**src/rtl/anfsqrt_pdm_341449297858921043_if.sv**
```systemverilog
// anfsqrt_pdm_341449297858921043_if
//   Bundles the sqrt-core result handshake and the PDM-side outputs.
//   master: the result producer / observer of the modulator outputs.
//   slave : the PDM stage itself.
interface anfsqrt_pdm_341449297858921043_if #(
   parameter int W = 7
);
   logic [W-1:0] result;
   logic         result_vld;
   logic         pdm_out;
   logic         pdm_out_n;
   logic [W-1:0] level;
   logic         frame_start;
   logic         overrun;

   modport master (
      output result, result_vld,
      input  pdm_out, pdm_out_n, level, frame_start, overrun
   );

   modport slave (
      input  result, result_vld,
      output pdm_out, pdm_out_n, level, frame_start, overrun
   );
endinterface

```
**src/rtl/anfsqrt_pdm_341449297858921043.sv**
```systemverilog
// anfsqrt_pdm_341449297858921043
//   First-order PDM stage behind the iterative sqrt core. A new W-bit result is
//   parked in a one-word buffer and only becomes the modulated level on a frame
//   boundary (frame = 2**W cycles), so every frame carries an exact ones count.
//   Optional feature macro: ANFSQRT_PDM_DITHER_EN adds a per-frame LFSR dither
//   bit (saturating) on top of the level; without it no LFSR flops exist.
module anfsqrt_pdm_341449297858921043 #(
   parameter int W = 7
`ifdef ANFSQRT_PDM_DITHER_EN
   ,
   parameter int LFSR_W = 8
`endif
) (
   input  logic                                    clk,
   input  logic                                    rst_n,
   anfsqrt_pdm_341449297858921043_if.slave         bus
);

   localparam logic [W-1:0] CNT_MAX = {W{1'b1}};
   localparam logic [W-1:0] CNT_ONE = W'(1);

   logic [W-1:0] r_frame_cnt;
   logic [W-1:0] r_acc;
   logic [W-1:0] r_level;
   logic [W-1:0] r_pend;
   logic         r_pend_full;
   logic         r_pdm;
   logic         r_pdm_n;
   logic         r_frame_start;
   logic         r_overrun;

   logic         w_wrap;
   logic [W-1:0] w_level_eff;
   logic [W:0]   w_sum;

   assign w_wrap = (r_frame_cnt == CNT_MAX);

`ifdef ANFSQRT_PDM_DITHER_EN
   // Galois form of x^8+x^6+x^5+x^4+1, shifting towards bit 0.
   localparam logic [LFSR_W-1:0] LFSR_TAPS = LFSR_W'(8'hB8);
   localparam logic [LFSR_W-1:0] LFSR_SEED = LFSR_W'(8'h01);

   logic [LFSR_W-1:0] r_lfsr;

   function automatic logic [LFSR_W-1:0] lfsr_step(input logic [LFSR_W-1:0] s);
      logic [LFSR_W-1:0] n;
      n = s >> 1;
      n = s[0] ? (n ^ LFSR_TAPS) : n;
      return n;
   endfunction

   function automatic logic [W-1:0] sat_add_bit(input logic [W-1:0] a, input logic b);
      logic [W:0] s;
      s = {1'b0, a} + {{W{1'b0}}, b};
      return s[W] ? CNT_MAX : s[W-1:0];
   endfunction

   // Dither LFSR steps once per frame together with the level hand-over.
   always_ff @(posedge clk or negedge rst_n) begin
      if (!rst_n) begin
         r_lfsr <= LFSR_SEED;
      end else if (w_wrap) begin
         r_lfsr <= lfsr_step(r_lfsr);
      end else begin
         r_lfsr <= r_lfsr;
      end
   end

   assign w_level_eff = sat_add_bit(r_level, r_lfsr[0]);
`else
   // Without dither the modulator follows the buffered level exactly.
   assign w_level_eff = r_level;
`endif

   assign w_sum = {1'b0, r_acc} + {1'b0, w_level_eff};

   // Frame counter, one-word result buffer and hand-over on the wrap cycle.
   always_ff @(posedge clk or negedge rst_n) begin
      if (!rst_n) begin
         r_frame_cnt   <= '0;
         r_level       <= '0;
         r_pend        <= '0;
         r_pend_full   <= 1'b0;
         r_frame_start <= 1'b0;
         r_overrun     <= 1'b0;
      end else begin
         r_frame_cnt   <= r_frame_cnt + CNT_ONE;
         r_frame_start <= w_wrap;
         // A word landing on the wrap cycle goes straight to level, so it never
         // counts as overwriting the buffer.
         r_overrun     <= bus.result_vld & r_pend_full & ~w_wrap;
         if (w_wrap) begin
            r_pend_full <= 1'b0;
            if (bus.result_vld) begin
               r_level <= bus.result;
            end else if (r_pend_full) begin
               r_level <= r_pend;
            end else begin
               r_level <= r_level;
            end
         end else if (bus.result_vld) begin
            r_pend      <= bus.result;
            r_pend_full <= 1'b1;
         end else begin
            r_pend      <= r_pend;
            r_pend_full <= r_pend_full;
         end
      end
   end

   // First-order sigma-delta: carry out of the W-bit accumulator is the PDM bit.
   // The accumulator is deliberately never cleared on a level change.
   always_ff @(posedge clk or negedge rst_n) begin
      if (!rst_n) begin
         r_acc   <= '0;
         r_pdm   <= 1'b0;
         r_pdm_n <= 1'b1;
      end else begin
         r_acc   <= w_sum[W-1:0];
         r_pdm   <= w_sum[W];
         r_pdm_n <= ~w_sum[W];
      end
   end

   assign bus.pdm_out     = r_pdm;
   assign bus.pdm_out_n   = r_pdm_n;
   assign bus.level       = r_level;
   assign bus.frame_start = r_frame_start;
   assign bus.overrun     = r_overrun;

endmodule

```
**src/flat_wrapper.sv**
```systemverilog
// flat-port wrapper written by rule: the top's interface ports become plain ports
module anfsqrt_pdm_341449297858921043_flat 
#(
   parameter int W = 7

)
  (clk, rst_n, bus_result, bus_result_vld, bus_pdm_out, bus_pdm_out_n, bus_level, bus_frame_start, bus_overrun);
  anfsqrt_pdm_341449297858921043_if #(.W(W)) bus_i ();
  input  logic clk;
  input  logic rst_n;
  input wire logic [$bits(bus_i.result)-1:0] bus_result;
  input wire logic [$bits(bus_i.result_vld)-1:0] bus_result_vld;
  output wire logic [$bits(bus_i.pdm_out)-1:0] bus_pdm_out;
  output wire logic [$bits(bus_i.pdm_out_n)-1:0] bus_pdm_out_n;
  output wire logic [$bits(bus_i.level)-1:0] bus_level;
  output wire logic [$bits(bus_i.frame_start)-1:0] bus_frame_start;
  output wire logic [$bits(bus_i.overrun)-1:0] bus_overrun;
  assign bus_i.result = bus_result;
  assign bus_i.result_vld = bus_result_vld;
  assign bus_pdm_out = bus_i.pdm_out;
  assign bus_pdm_out_n = bus_i.pdm_out_n;
  assign bus_level = bus_i.level;
  assign bus_frame_start = bus_i.frame_start;
  assign bus_overrun = bus_i.overrun;
  anfsqrt_pdm_341449297858921043 #(.W(W)) u_core (.clk(clk), .rst_n(rst_n), .bus(bus_i));
endmodule
```
**config.mk**
```make
export PLATFORM = asap7
export DESIGN_NAME = anfsqrt_pdm_341449297858921043_flat
export DESIGN_NICKNAME = d
export VERILOG_FILES = /design/src/rtl/anfsqrt_pdm_341449297858921043_if.sv /design/src/rtl/anfsqrt_pdm_341449297858921043.sv /design/src/flat_wrapper.sv
export SDC_FILE = /design/constraint.sdc
export NUM_CORES = 1
export LEC_CHECK = 0
export BUFFER_PORTS_ARGS = -buffer_cell BUFx3_ASAP7_75t_R
export CELL_PAD_IN_SITES_DETAIL_PLACEMENT = 1
export CELL_PAD_IN_SITES_GLOBAL_PLACEMENT = 2
export CORE_MARGIN = 0.75
export CORE_UTILIZATION = 44
export CORNER = TC
export DETAILED_ROUTE_END_ITERATION = 8
export PLACE_DENSITY = 0.85
export SLEW_MARGIN = 25
export SYNTH_ARGS = -nofsm -noshare
export SYNTH_HDL_FRONTEND = slang
export SYNTH_SLANG_ARGS = --single-unit
export TNS_END_PERCENT = 20
```
**constraint.sdc**
```tcl
# times in ps, capacitances in fF
create_clock -name clk -period 490 [get_ports clk]
set_input_delay 98 -clock clk [delete_from_list [all_inputs] [get_ports clk]]
set_output_delay 98 -clock clk [all_outputs]
set_load 1 [all_outputs]
```
=== Word-level counts from Yosys, hierarchy flattened ===
Cells that the tools add are included.

* Eq/ne operators: 1
* Muxes and demuxes: 4
* Bitwise operators: 4
* Reductions and logical operators: 4
* Add/sub/neg operators: 2

{| class="wikitable"
|+ Operator list
! kind !! count
|-
| 7-bit two-way mux || 2
|-
| 7-bit by 7-bit adder with 8-bit output || 1
|-
| 7-bit by 1-bit adder with 7-bit output (second input constant) || 1
|-
| 7-bit == test (second input constant) || 1
|-
| 2-bit AND reduction || 2
|-
| 2-bit nonzero test || 2
|-
| 1-bit bitwise AND || 2
|-
| 1-bit two-way mux || 2
|-
| 1-bit NOT || 2
|}

* Input bits: 10
* Register bits: 33
* Output and inout port bits: 11

=== Longest topological paths before layout ===
Gate-level depths: netlist of the first run.

* Depth after elaboration: 3
* Gate-level depth with buffers: 6
* Mapped depth without buffers: 6

=== Least setup slack after synthesis of the first run ===
OpenSTA, ideal clock, no wires.

* Path type: register to register
* From: register u_core.r_frame_cnt[1]
* To: register u_core.r_level[1] (netlist: u_core.bus.level[1])
* Setup slack: 238.5 ps
* Arrival: 232.6 ps
* Required time: 471.1 ps
* Buffers on the path: 1
* Library setup time: 18.9 ps
* Stages on the path, launching flop included: 6
* Cells stage by stage: DFFASRHQNx1 -> OR5x1 -> OR3x1 -> BUFx6f -> NOR2x2 -> OA21x2

* Cells in the longest elaborated chain, start to end: 2

{| class="wikitable"
|+ RTL lines
! what !! line !! source
|-
| start: declaration || anfsqrt_pdm_341449297858921043.sv:22 || <nowiki>logic [W-1:0] r_frame_cnt;</nowiki>
|-
| start signal: assignment || anfsqrt_pdm_341449297858921043.sv:87 || <nowiki>r_frame_cnt <= r_frame_cnt + CNT_ONE;</nowiki>
|-
| 7-bit == test || anfsqrt_pdm_341449297858921043.sv:36 || <nowiki>assign w_wrap = (r_frame_cnt == CNT_MAX);</nowiki>
|-
| 2-bit AND reduction (no source line) || -- ||
|-
| end signal: assignment || anfsqrt_pdm_341449297858921043.sv:95 || <nowiki>r_level <= bus.result;</nowiki>
|-
| end signal: assignment || anfsqrt_pdm_341449297858921043.sv:97 || <nowiki>r_level <= r_pend;</nowiki>
|-
| end signal: assignment || anfsqrt_pdm_341449297858921043.sv:99 || <nowiki>r_level <= r_level;</nowiki>
|-
| end: declaration || anfsqrt_pdm_341449297858921043.sv:24 || <nowiki>logic [W-1:0] r_level;</nowiki>
|}

Every way passes these cells.
A chain may end at the register's enable or synchronous reset.

=== Worst setup path after layout of the first run ===
* From: register u_core.r_level[5] (netlist: u_core.bus.level[5])
* To: output port bus_level[5]

{| class="wikitable"
|+ RTL lines
! what !! line !! source
|-
| end: declaration || flat_wrapper.sv:15 || <nowiki>output wire logic [$bits(bus_i.level)-1:0] bus_level;</nowiki>
|}

No word-level cell between the ends.

==> reports/qor.yml, run 1 <==
finalCritPeriodShare: 0.5758
max_freq_mhz: 3544
drt_iter0_markers: 20
seqPwrFrac: 0.385
maxCapViolCount: 0
switchingPower_uw: 85.71
ys_warn_count: 1
layout-drive-gt1-share: 0.3636
antenna_left: 0
max-slew-margin-rel: 0.6827
syn_area_sq_um: 24.82
fp.dieH_microns: 9.009
hold_violations: 0
antennaDiodeCount: 0
worstReg2RegStart: "u_core.r_frame_cnt[1]$_DFF_PN0_"
slew_viol_final: 0
cp.required_ps: 392
cts_buffer_depth: 2
placement.io_buffers: 20
critPathMaxFanout: 6
place_ws_ps: 217.0
p_leak_uw: 0.01898
worst-setup-path-type: "reg -> out"
ys_seq_area_frac: 0.5041
cts_sinks: 33
cts.reportedPaths.clkPinSlew_ps: 34
drc_errors: 0
ys_types: 26
avgSynthCellArea_sq_um: 0.1622
synth_seq_cells: 33
gp_congestion: 0.5799
cellPowerDensity_mw_per_mm2: 8791
syn_to_final_growth_pct: 20.68
rsz0062_at_grt: "false"
synthArstFlopShare: 1.000
final_core_util: 0.5513
fin_setup_tns_ps: 0
p_sw_frac: 0.3256
dp_hpwl_microns: 326.4
rows: 27
fin_area_sq_um: 29.95
grt_overflow: 0
ctsHoldBuffers: 0
cts_setup_buffers: 0
worstMarginPinSlew_ps: 101.5
die_area_sq_um: 81.16
cts_resized: 0
clkPwrFrac: 0.217
routed_via_density: 5.802
internal_power_uw: 177.5
wirelength_microns: 432
synth_area_leader_cell: "DFFASRHQNx1"
crit_start: "u_core.bus.level[5]$_DFFE_PN0P_"
combPwrFrac: 0.398
setup_viol: 0
first_pass_iters: 2
start_util: 0.4568
grt_pass1_wl_microns: 728
setup_ws_ps: 207.9
fillers: 384
finClkSkew_ps: 4.658
ir_drop_uv: 1941
hp-class: "in -> async"
grt_pass1_vias: 1594
setup.worst_path.start_class: "flop"
period_needed_ps: 282.1
h-tree-depth: 2
synthCells: 153
die_w_microns: 9.009
post-synth-top-area-fraction: 0.5041
cts_root_buf: "BUFx2"
grt_usage: 0.07423
post_drt_wl_per_cell_microns: 1.643
arrival_ps: 184
io_pins: 21
endpoint_kind: "output pin"
outcome: "finished clean"
clock_latency_ps: 52
post_dp_cell_area_sq_um: 29.10
cts_tree: "done"
final_nets: 219
grt_max_degree: 34
dominantRegCellSynth: "DFFASRHQNx1"
num_vias: 1526
finalPower_uw: 263.3
synth_area_leaders: "DFFASRHQNx1 50%, NOR2x1 6.7%, XOR2x2 5.2%"
core_sq_um: 54.33
numCtsBuffers: 5
mostFrequentLayoutCells: "33 x DFFASRHQNx1, 33 x TIEHIx1, 20 x BUFx3"
==> per-layer routing <==
metal,vias to the layer above,GRT usage,routed length (microns)
M3,58,0.1664,236
M5,0,0.02568,15
M2,872,0.1390,151
M1,580,-,-
M4,16,0.02921,29
M7,-,0,0
M6,0,0,0
==> path summary, 6_finish.rpt <==
path	end	slack (ps)	cells after the start
setup / recovery	bus_level[5]	208	2
hold / removal	u_core.r_acc[5]$_DFF_PN0_	52	1
setup reg to reg	u_core.bus.level[0]$_DFFE_PN0P_	209	4
hold reg to reg	u_core.r_frame_cnt[0]$_DFF_PN0_	59	0
max in group asynchronous	u_core.bus.pdm_out_n$_DFF_PN1_	387	1
min in group clk	u_core.r_frame_cnt[0]$_DFF_PN0_	59	0
==> worst max-delay path, stage by stage (launching register included) <==
cell	delay, ps
DFFASRHQNx1	84
INVx1	25
BUFx3	22
==> synthesized netlist by cell type (all sizes together) (3+ instances only) <==
library cell  number
AND2               8
AO21              14
BUF                4
DFFASRHQN         33
INV               15
MAJ                4
NOR2              20
OA21               9
OA22               4
OR2                3
OR3               10
XNOR2              7
XOR2               8
==> through the flow <==
step	cells	hold WS (ps)
CTS	263	51.99
floorplan	185	55.18
global placement	255	56.56
global route	263	51.12
finish	263	51.84
detailed placement	255	58.09
==> flip-flops by register name (all words and copies together) (netlist names) <==
| signal | flops |
|---|---|
| u_core.r_acc | 7 |
| u_core.bus.frame_start | 1 |
| u_core.r_pend | 7 |
| u_core.bus.pdm_out_n | 1 |
| u_core.r_pend_full | 1 |
| u_core.r_frame_cnt | 7 |
| u_core.bus.overrun | 1 |
| u_core.bus.level | 7 |
| u_core.bus.pdm_out | 1 |
==> area by class of cell <==
class                           count  area, sq um  share of cell area
Timing Repair Buffer               20        1.750             0.05842
Clock buffer                        8       0.8456             0.02824
Inverter                           15       0.6707             0.02240
Tie cell                           33        1.443             0.04820
Tap cell                           54        1.575             0.05258
Multi-Input combinational cell    100        11.15              0.3724
Sequential cell                    33        12.51              0.4177
==> logic make-up after synthesis <==
logic type                 synth area share
buffers and inverters               0.04465
xor gates and xnor gates            0.09694
other                              0.001763
and+or+nand+nor                      0.1810
DFF                                  0.5041
AOI/OAI and AO/OA                    0.1422
adders and majority gates           0.02938
==> power by group through the flow <==
stage	clock [uW]	sequential (uW)	combinational [uW]
after floorplan	0	101	89.9
after global placement	0	103	102
after detailed placement	0	104	104
after CTS	57.7	102	105
after global routing	60.0	103	109
final	57.1	101	105
Note: power is estimated with default switching activity, not from simulation.
==> run 2: changes to the inputs <==
--- a/config.mk
+++ b/config.mk
@@ -9,10 +9,10 @@
 export CELL_PAD_IN_SITES_DETAIL_PLACEMENT = 1
 export CELL_PAD_IN_SITES_GLOBAL_PLACEMENT = 2
 export CORE_MARGIN = 0.75
-export CORE_UTILIZATION = 44
+export CORE_UTILIZATION = 41
 export CORNER = TC
 export DETAILED_ROUTE_END_ITERATION = 8
-export PLACE_DENSITY = 0.85
+export PLACE_DENSITY = 0.8
 export SLEW_MARGIN = 25
 export SYNTH_ARGS = -nofsm -noshare
 export SYNTH_HDL_FRONTEND = slang
==> constraint.sdc (replaced) <==
# times in ps, capacitances in fF
create_clock -name clk -period 260 [get_ports clk]
set_input_delay 52 -clock clk [delete_from_list [all_inputs] [get_ports clk]]
set_output_delay 52 -clock clk [all_outputs]
set_load 1 [all_outputs]
==> run 2 against run 1 <==
  * Global-route usage down 0.87 points
  * Worst setup slack worse by 200 ps
  * Utilization is 2.5 points lower
  * Hold slack got worse by 44 ps
  * Count of clock-buffer cells in the layout unchanged
  * Largest cell class unchanged
==> reports/qor.yml, run 2 (synthesized netlist as in run 1, its figures left out) <==
outcome: "finished clean"
p_leak_uw: 0.02041
finalCritPeriodShare: 0.9577
critPathMaxFanout: 15
cts_setup_buffers: 0
layout-drive-gt1-share: 0.3935
combPwrFrac: 0.401
setup_viol: 0
m3_usage: 0.1405
grt_overflow: 0
endpoint_kind: "flop"
clock_latency_ps: 51
hold_violations: 0
num_vias: 1557
finalHoldWorstSlack_ps: 7.397
first_pass_iters: 2
h-tree-depth: 2
numCtsBuffers: 5
switchingPower_uw: 160.3
cts_resized: 0
arrival_ps: 282
final_nets: 226
dp_hpwl_microns: 321.4
use_m4: 0.02505
slew_viol_final: 0
cts_root_buf: "BUFx2"
ctsHoldBuffers: 0
period_needed_ps: 249.0
post_drt_wl_per_cell_microns: 1.548
max-slew-margin-rel: 0.6824
ir_drop_uv: 3403
mostFrequentLayoutCells: "33 x DFFASRHQNx1, 33 x TIEHIx1, 27 x BUFx3"
setup.worst_path.start_class: "flop"
cts_tree: "done"
path_buf_inv: 1
crit_slowest_cell: "DFFASRHQNx1"
antenna_left: 0
grt_max_degree: 34
hp-class: "in -> async"
crit_chain: "OR5x1 > BUFx3 > OA31x2 > NOR2x1 > AO21x1"
routed_via_density: 5.724
gp_congestion: 0.5316
busiest_layer: "M3"
grt_pass1_wl_microns: 716
drc_errors: 0
die_w_microns: 9.279
worst-setup-path-type: "reg -> reg"
rows: 28
wirelength_microns: 421
cts.reportedPaths.clkPinSlew_ps: 32
io_pins: 21
cellPowerDensity_mw_per_mm2: 16400
placement.io_buffers: 20
crit_family: "simple AND/OR/NAND/NOR gates"
rsz0062_at_grt: "false"
clkPwrFrac: 0.221
antennaDiodeCount: 0
cts_sinks: 33
syn_to_final_growth_pct: 23.80
fp.dieH_microns: 9.279
worstMarginPinSlew_ps: 101.6
drt_iter0_markers: 24
cts_buffer_depth: 2
grt_usage: 0.06551
seqPwrFrac: 0.378
core_sq_um: 58.38
max_freq_mhz: 4016
slowest_delay_ps: 66
die_area_sq_um: 86.10
grt_use_m2: 0.1306
maxCapViolCount: 0
start_util: 0.4251
finClkSkew_ps: 5.213
p_sw_frac: 0.3181
cp.required_ps: 293
fin_setup_tns_ps: 0
internal_power_uw: 343.6
grt_pass1_vias: 1569
-- run 2: layout make-up --
class | count | area [sq um]
fillers | 399 | 27.66
flip-flops and latches | 33 | 12.51
multi-input cells | 100 | 11.17
repair buffers | 27 | 2.362
well taps | 56 | 1.633
tie cells | 33 | 1.443
clock buffers | 8 | 0.9185
inverters | 15 | 0.6853
-- run 2: worst register-to-register path: cells and delay by family, from the launching register on --
kind                   cells  stage delay [ps]
and+or+nand+nor            2               74
DFF                        1               66
AOI/OAI and AO/OA          2               66
buffers and inverters      1               25
-- run 2: power groups by stage --
| stage | Combinational, uW | Clock (uW) | Sequential [uW] |
|---|---|---|---|
| 2_1_floorplan | 169 | 0 | 191 |
| 3_3_place_gp | 197 | 0 | 194 |
| 3_5_place_dp | 203 | 0 | 194 |
| 4_1_cts | 204 | 114 | 190 |
| 5_1_grt | 211 | 120 | 192 |
| 6_report | 202 | 111 | 190 |
-- run 2: worst paths after layout --
check,to,slack [ps],depth (start not counted),start
worst min-delay path,u_core.bus.pdm_out$_DFF_PN0_,7,1,rst_n
min in group clk,u_core.r_pend[1]$_DFFE_PN0P_,16,2,bus_result[1]
worst max-delay path,u_core.r_pend[6]$_DFFE_PN0P_,11,5,u_core.r_frame_cnt[1]$_DFF_PN0_
worst min register to register,u_core.bus.overrun$_DFF_PN0_,67,2,u_core.r_pend_full$_DFFE_PN0P_
max in group asynchronous,u_core.bus.pdm_out_n$_DFF_PN1_,202,1,rst_n
worst max register to register,u_core.r_pend[6]$_DFFE_PN0P_,11,5,u_core.r_frame_cnt[1]$_DFF_PN0_
-- run 2: stage by stage --
stage          setup WS (ps)  std cells  utilization  instance area, sq um  power (uW)
2_1_floorplan          8.548        185            -                 26.21       360.3
3_3_place_gp           12.84        264       0.5100                 29.77       391.0
3_5_place_dp           8.842        264       0.5100                 29.77       397.4
4_1_cts                3.004        272       0.5257                 30.69       507.5
5_1_grt                3.497        272       0.5262                 30.72       523.7
6_report               10.99        272       0.5262                 30.72       503.9
-- run 2: layer usage --
metal | up-vias | wire length, microns
M7 | - | 0
M6 | 0 | 0
M5 | 0 | 11
M4 | 17 | 22
M3 | 50 | 229
M2 | 896 | 158
M1 | 594 | -
==> run 3: changes to the inputs <==
--- a/config.mk
+++ b/config.mk
@@ -6,13 +6,11 @@
 export NUM_CORES = 1
 export LEC_CHECK = 0
 export BUFFER_PORTS_ARGS = -buffer_cell BUFx3_ASAP7_75t_R
-export CELL_PAD_IN_SITES_DETAIL_PLACEMENT = 1
-export CELL_PAD_IN_SITES_GLOBAL_PLACEMENT = 2
 export CORE_MARGIN = 0.75
-export CORE_UTILIZATION = 41
+export CORE_UTILIZATION = 55
 export CORNER = TC
 export DETAILED_ROUTE_END_ITERATION = 8
-export PLACE_DENSITY = 0.8
+export PLACE_DENSITY = 0.76
 export SLEW_MARGIN = 25
 export SYNTH_ARGS = -nofsm -noshare
 export SYNTH_HDL_FRONTEND = slang
==> run 3 against run 2 <==
  * Register-to-register slack got worse by 5 ps
  * Sequential share of layout area rose by 0.33 points
  * Clock skew down 0.90 ps
  * Global-route usage is 1.3 points higher
  * Worst setup slack lost 5.2 ps
  * Combinational power about the same
  * Clock power barely moved
  * Critical path depth fell by 1
  * First-iteration DRC count down 29%
==> reports/qor.yml, run 3 (synthesized netlist as in run 1, its figures left out) <==
cp.required_ps: 295
worstMarginPinSlew_ps: 100.8
worstReg2RegStart: "u_core.r_frame_cnt[4]$_DFF_PN0_"
path_buf_inv: 0
start_util: 0.5719
crit_chain: "OR5x1 > OR3x1 > NOR2x2 > OA21x2"
layout-drive-gt1-share: 0.3889
crit_family: "simple AND/OR/NAND/NOR gates"
placement.io_buffers: 20
finClkSkew_ps: 4.313
syn_to_final_growth_pct: 22.80
slew_viol_final: 0
wl_m3_microns: 208
wl_m4_microns: 25
rows: 24
antennaDiodeCount: 0
h-tree-depth: 2
grt_usage: 0.07824
numCtsBuffers: 5
period_needed_ps: 254.2
routed_via_density: 5.970
finalCritPeriodShare: 0.9776
r2r-end: "u_core.bus.level[3]$_DFFE_PN0P_"
fin_area_sq_um: 30.47
grt_pass1_vias: 1512
clock_latency_ps: 51
setup.worst_path.start_class: "flop"
slowest_delay_ps: 69
hp-class: "in -> async"
cts.reportedPaths.clkPinSlew_ps: 31
max_freq_mhz: 3934
grt_pass1_wl_microns: 665
wirelength_m2_microns: 136
final_nets: 226
cts_root_buf: "BUFx2"
fillers: 232
mostFrequentLayoutCells: "33 x DFFASRHQNx1, 33 x TIEHIx1, 27 x BUFx3"
cts_buffer_depth: 2
die_area_sq_um: 67.52
cts_sinks: 33
wirelength_microns: 384
ir_drop_uv: 3954
die_w_microns: 8.217
setup_viol: 0
drc_errors: 0
multi_input_area_sq_um: 11.15
fin_setup_tns_ps: 0
final-instance-count-excl-fill: 264
rsz0062_at_grt: "false"
finalPower_uw: 501.9
core_sq_um: 43.39
cts_setup_buffers: 0
first_pass_iters: 4
max-slew-margin-rel: 0.6850
reg2reg_depth: 4
hold_violations: 0
gp_congestion: 0.5030
cellPowerDensity_mw_per_mm2: 16470
grt_overflow: 0
worst-setup-path-type: "reg -> reg"
ff_latch_area_sq_um: 12.51
dp_hpwl_microns: 296.4
drt_iter0_markers: 17
endpoint_kind: "flop"
io_pins: 21
grt_max_degree: 34
critPathMaxFanout: 9
outcome: "finished clean"
p_leak_uw: 0.02036
dp_cells: 256
maxCapViolCount: 0
arrival_ps: 289
post_drt_wl_per_cell_microns: 1.455
crit_slowest_cell: "DFFASRHQNx1"
cts_tree: "done"
antenna_left: 0
final_core_util: 0.7023
r2r_slack_ps: 6
fp.dieH_microns: 8.217
post_dp_cell_area_sq_um: 29.54
num_vias: 1576
[run 3: how the worst max path moves through the flow]
stage               cells past startpoint                       startpoint                         endpoint  slack (ps)
floorplan                               5  u_core.r_frame_cnt[1]$_DFF_PN0_  u_core.bus.level[1]$_DFFE_PN0P_           9
global placement                        6  u_core.bus.level[1]$_DFFE_PN0P_        u_core.r_acc[6]$_DFF_PN0_          15
detailed placement                      6  u_core.bus.level[1]$_DFFE_PN0P_        u_core.r_acc[6]$_DFF_PN0_           9
CTS                                     6  u_core.bus.level[1]$_DFFE_PN0P_        u_core.r_acc[6]$_DFF_PN0_           7
global route                            4  u_core.r_frame_cnt[3]$_DFF_PN0_  u_core.bus.level[3]$_DFFE_PN0P_         0.2
finish                                  4  u_core.r_frame_cnt[4]$_DFF_PN0_  u_core.bus.level[3]$_DFFE_PN0P_           6
[run 3: repair_timing]
action / in CTS / in global routing
hold buffers: 0 / 0
resized for setup: 0 / 1
endpoints found under the setup margin: 0 / 1
[run 3: per-layer routing]
metal  GRT usage  share of wire  vias up
M1             -              -      594
M2        0.1569           0.35      894
M3        0.1708           0.54       71
M4       0.02583          0.065       17
M5       0.02720          0.034        0
M6             0              0        0
M7             0              0        -
[run 3: power breakdown]
group / switching (uW) / internal, uW / total, uW
logic: 80.1 / 120 / 200
registers: 27.9 / 162 / 190
clock network: 50.3 / 61.2 / 111
total: 158 / 344 / 502
[run 3: through the flow]
step | hold WS (ps) | worst slack, ps
detailed placement | 68.20 | 9.417
global route | 6.662 | 0.1796
CTS | 8.706 | 6.806
finish | 7.231 | 5.812
floorplan | 25.33 | 8.548
global placement | 67.20 | 14.86
[run 3: area by class of cell]
type                    instances  share of cell area
tie cells                      33             0.04737
inverters                      15             0.02249
repair buffers                 27             0.07751
well taps                      48             0.04593
clock buffers                   8             0.03014
flip-flops and latches         33              0.4105
multi-input cells             100              0.3660
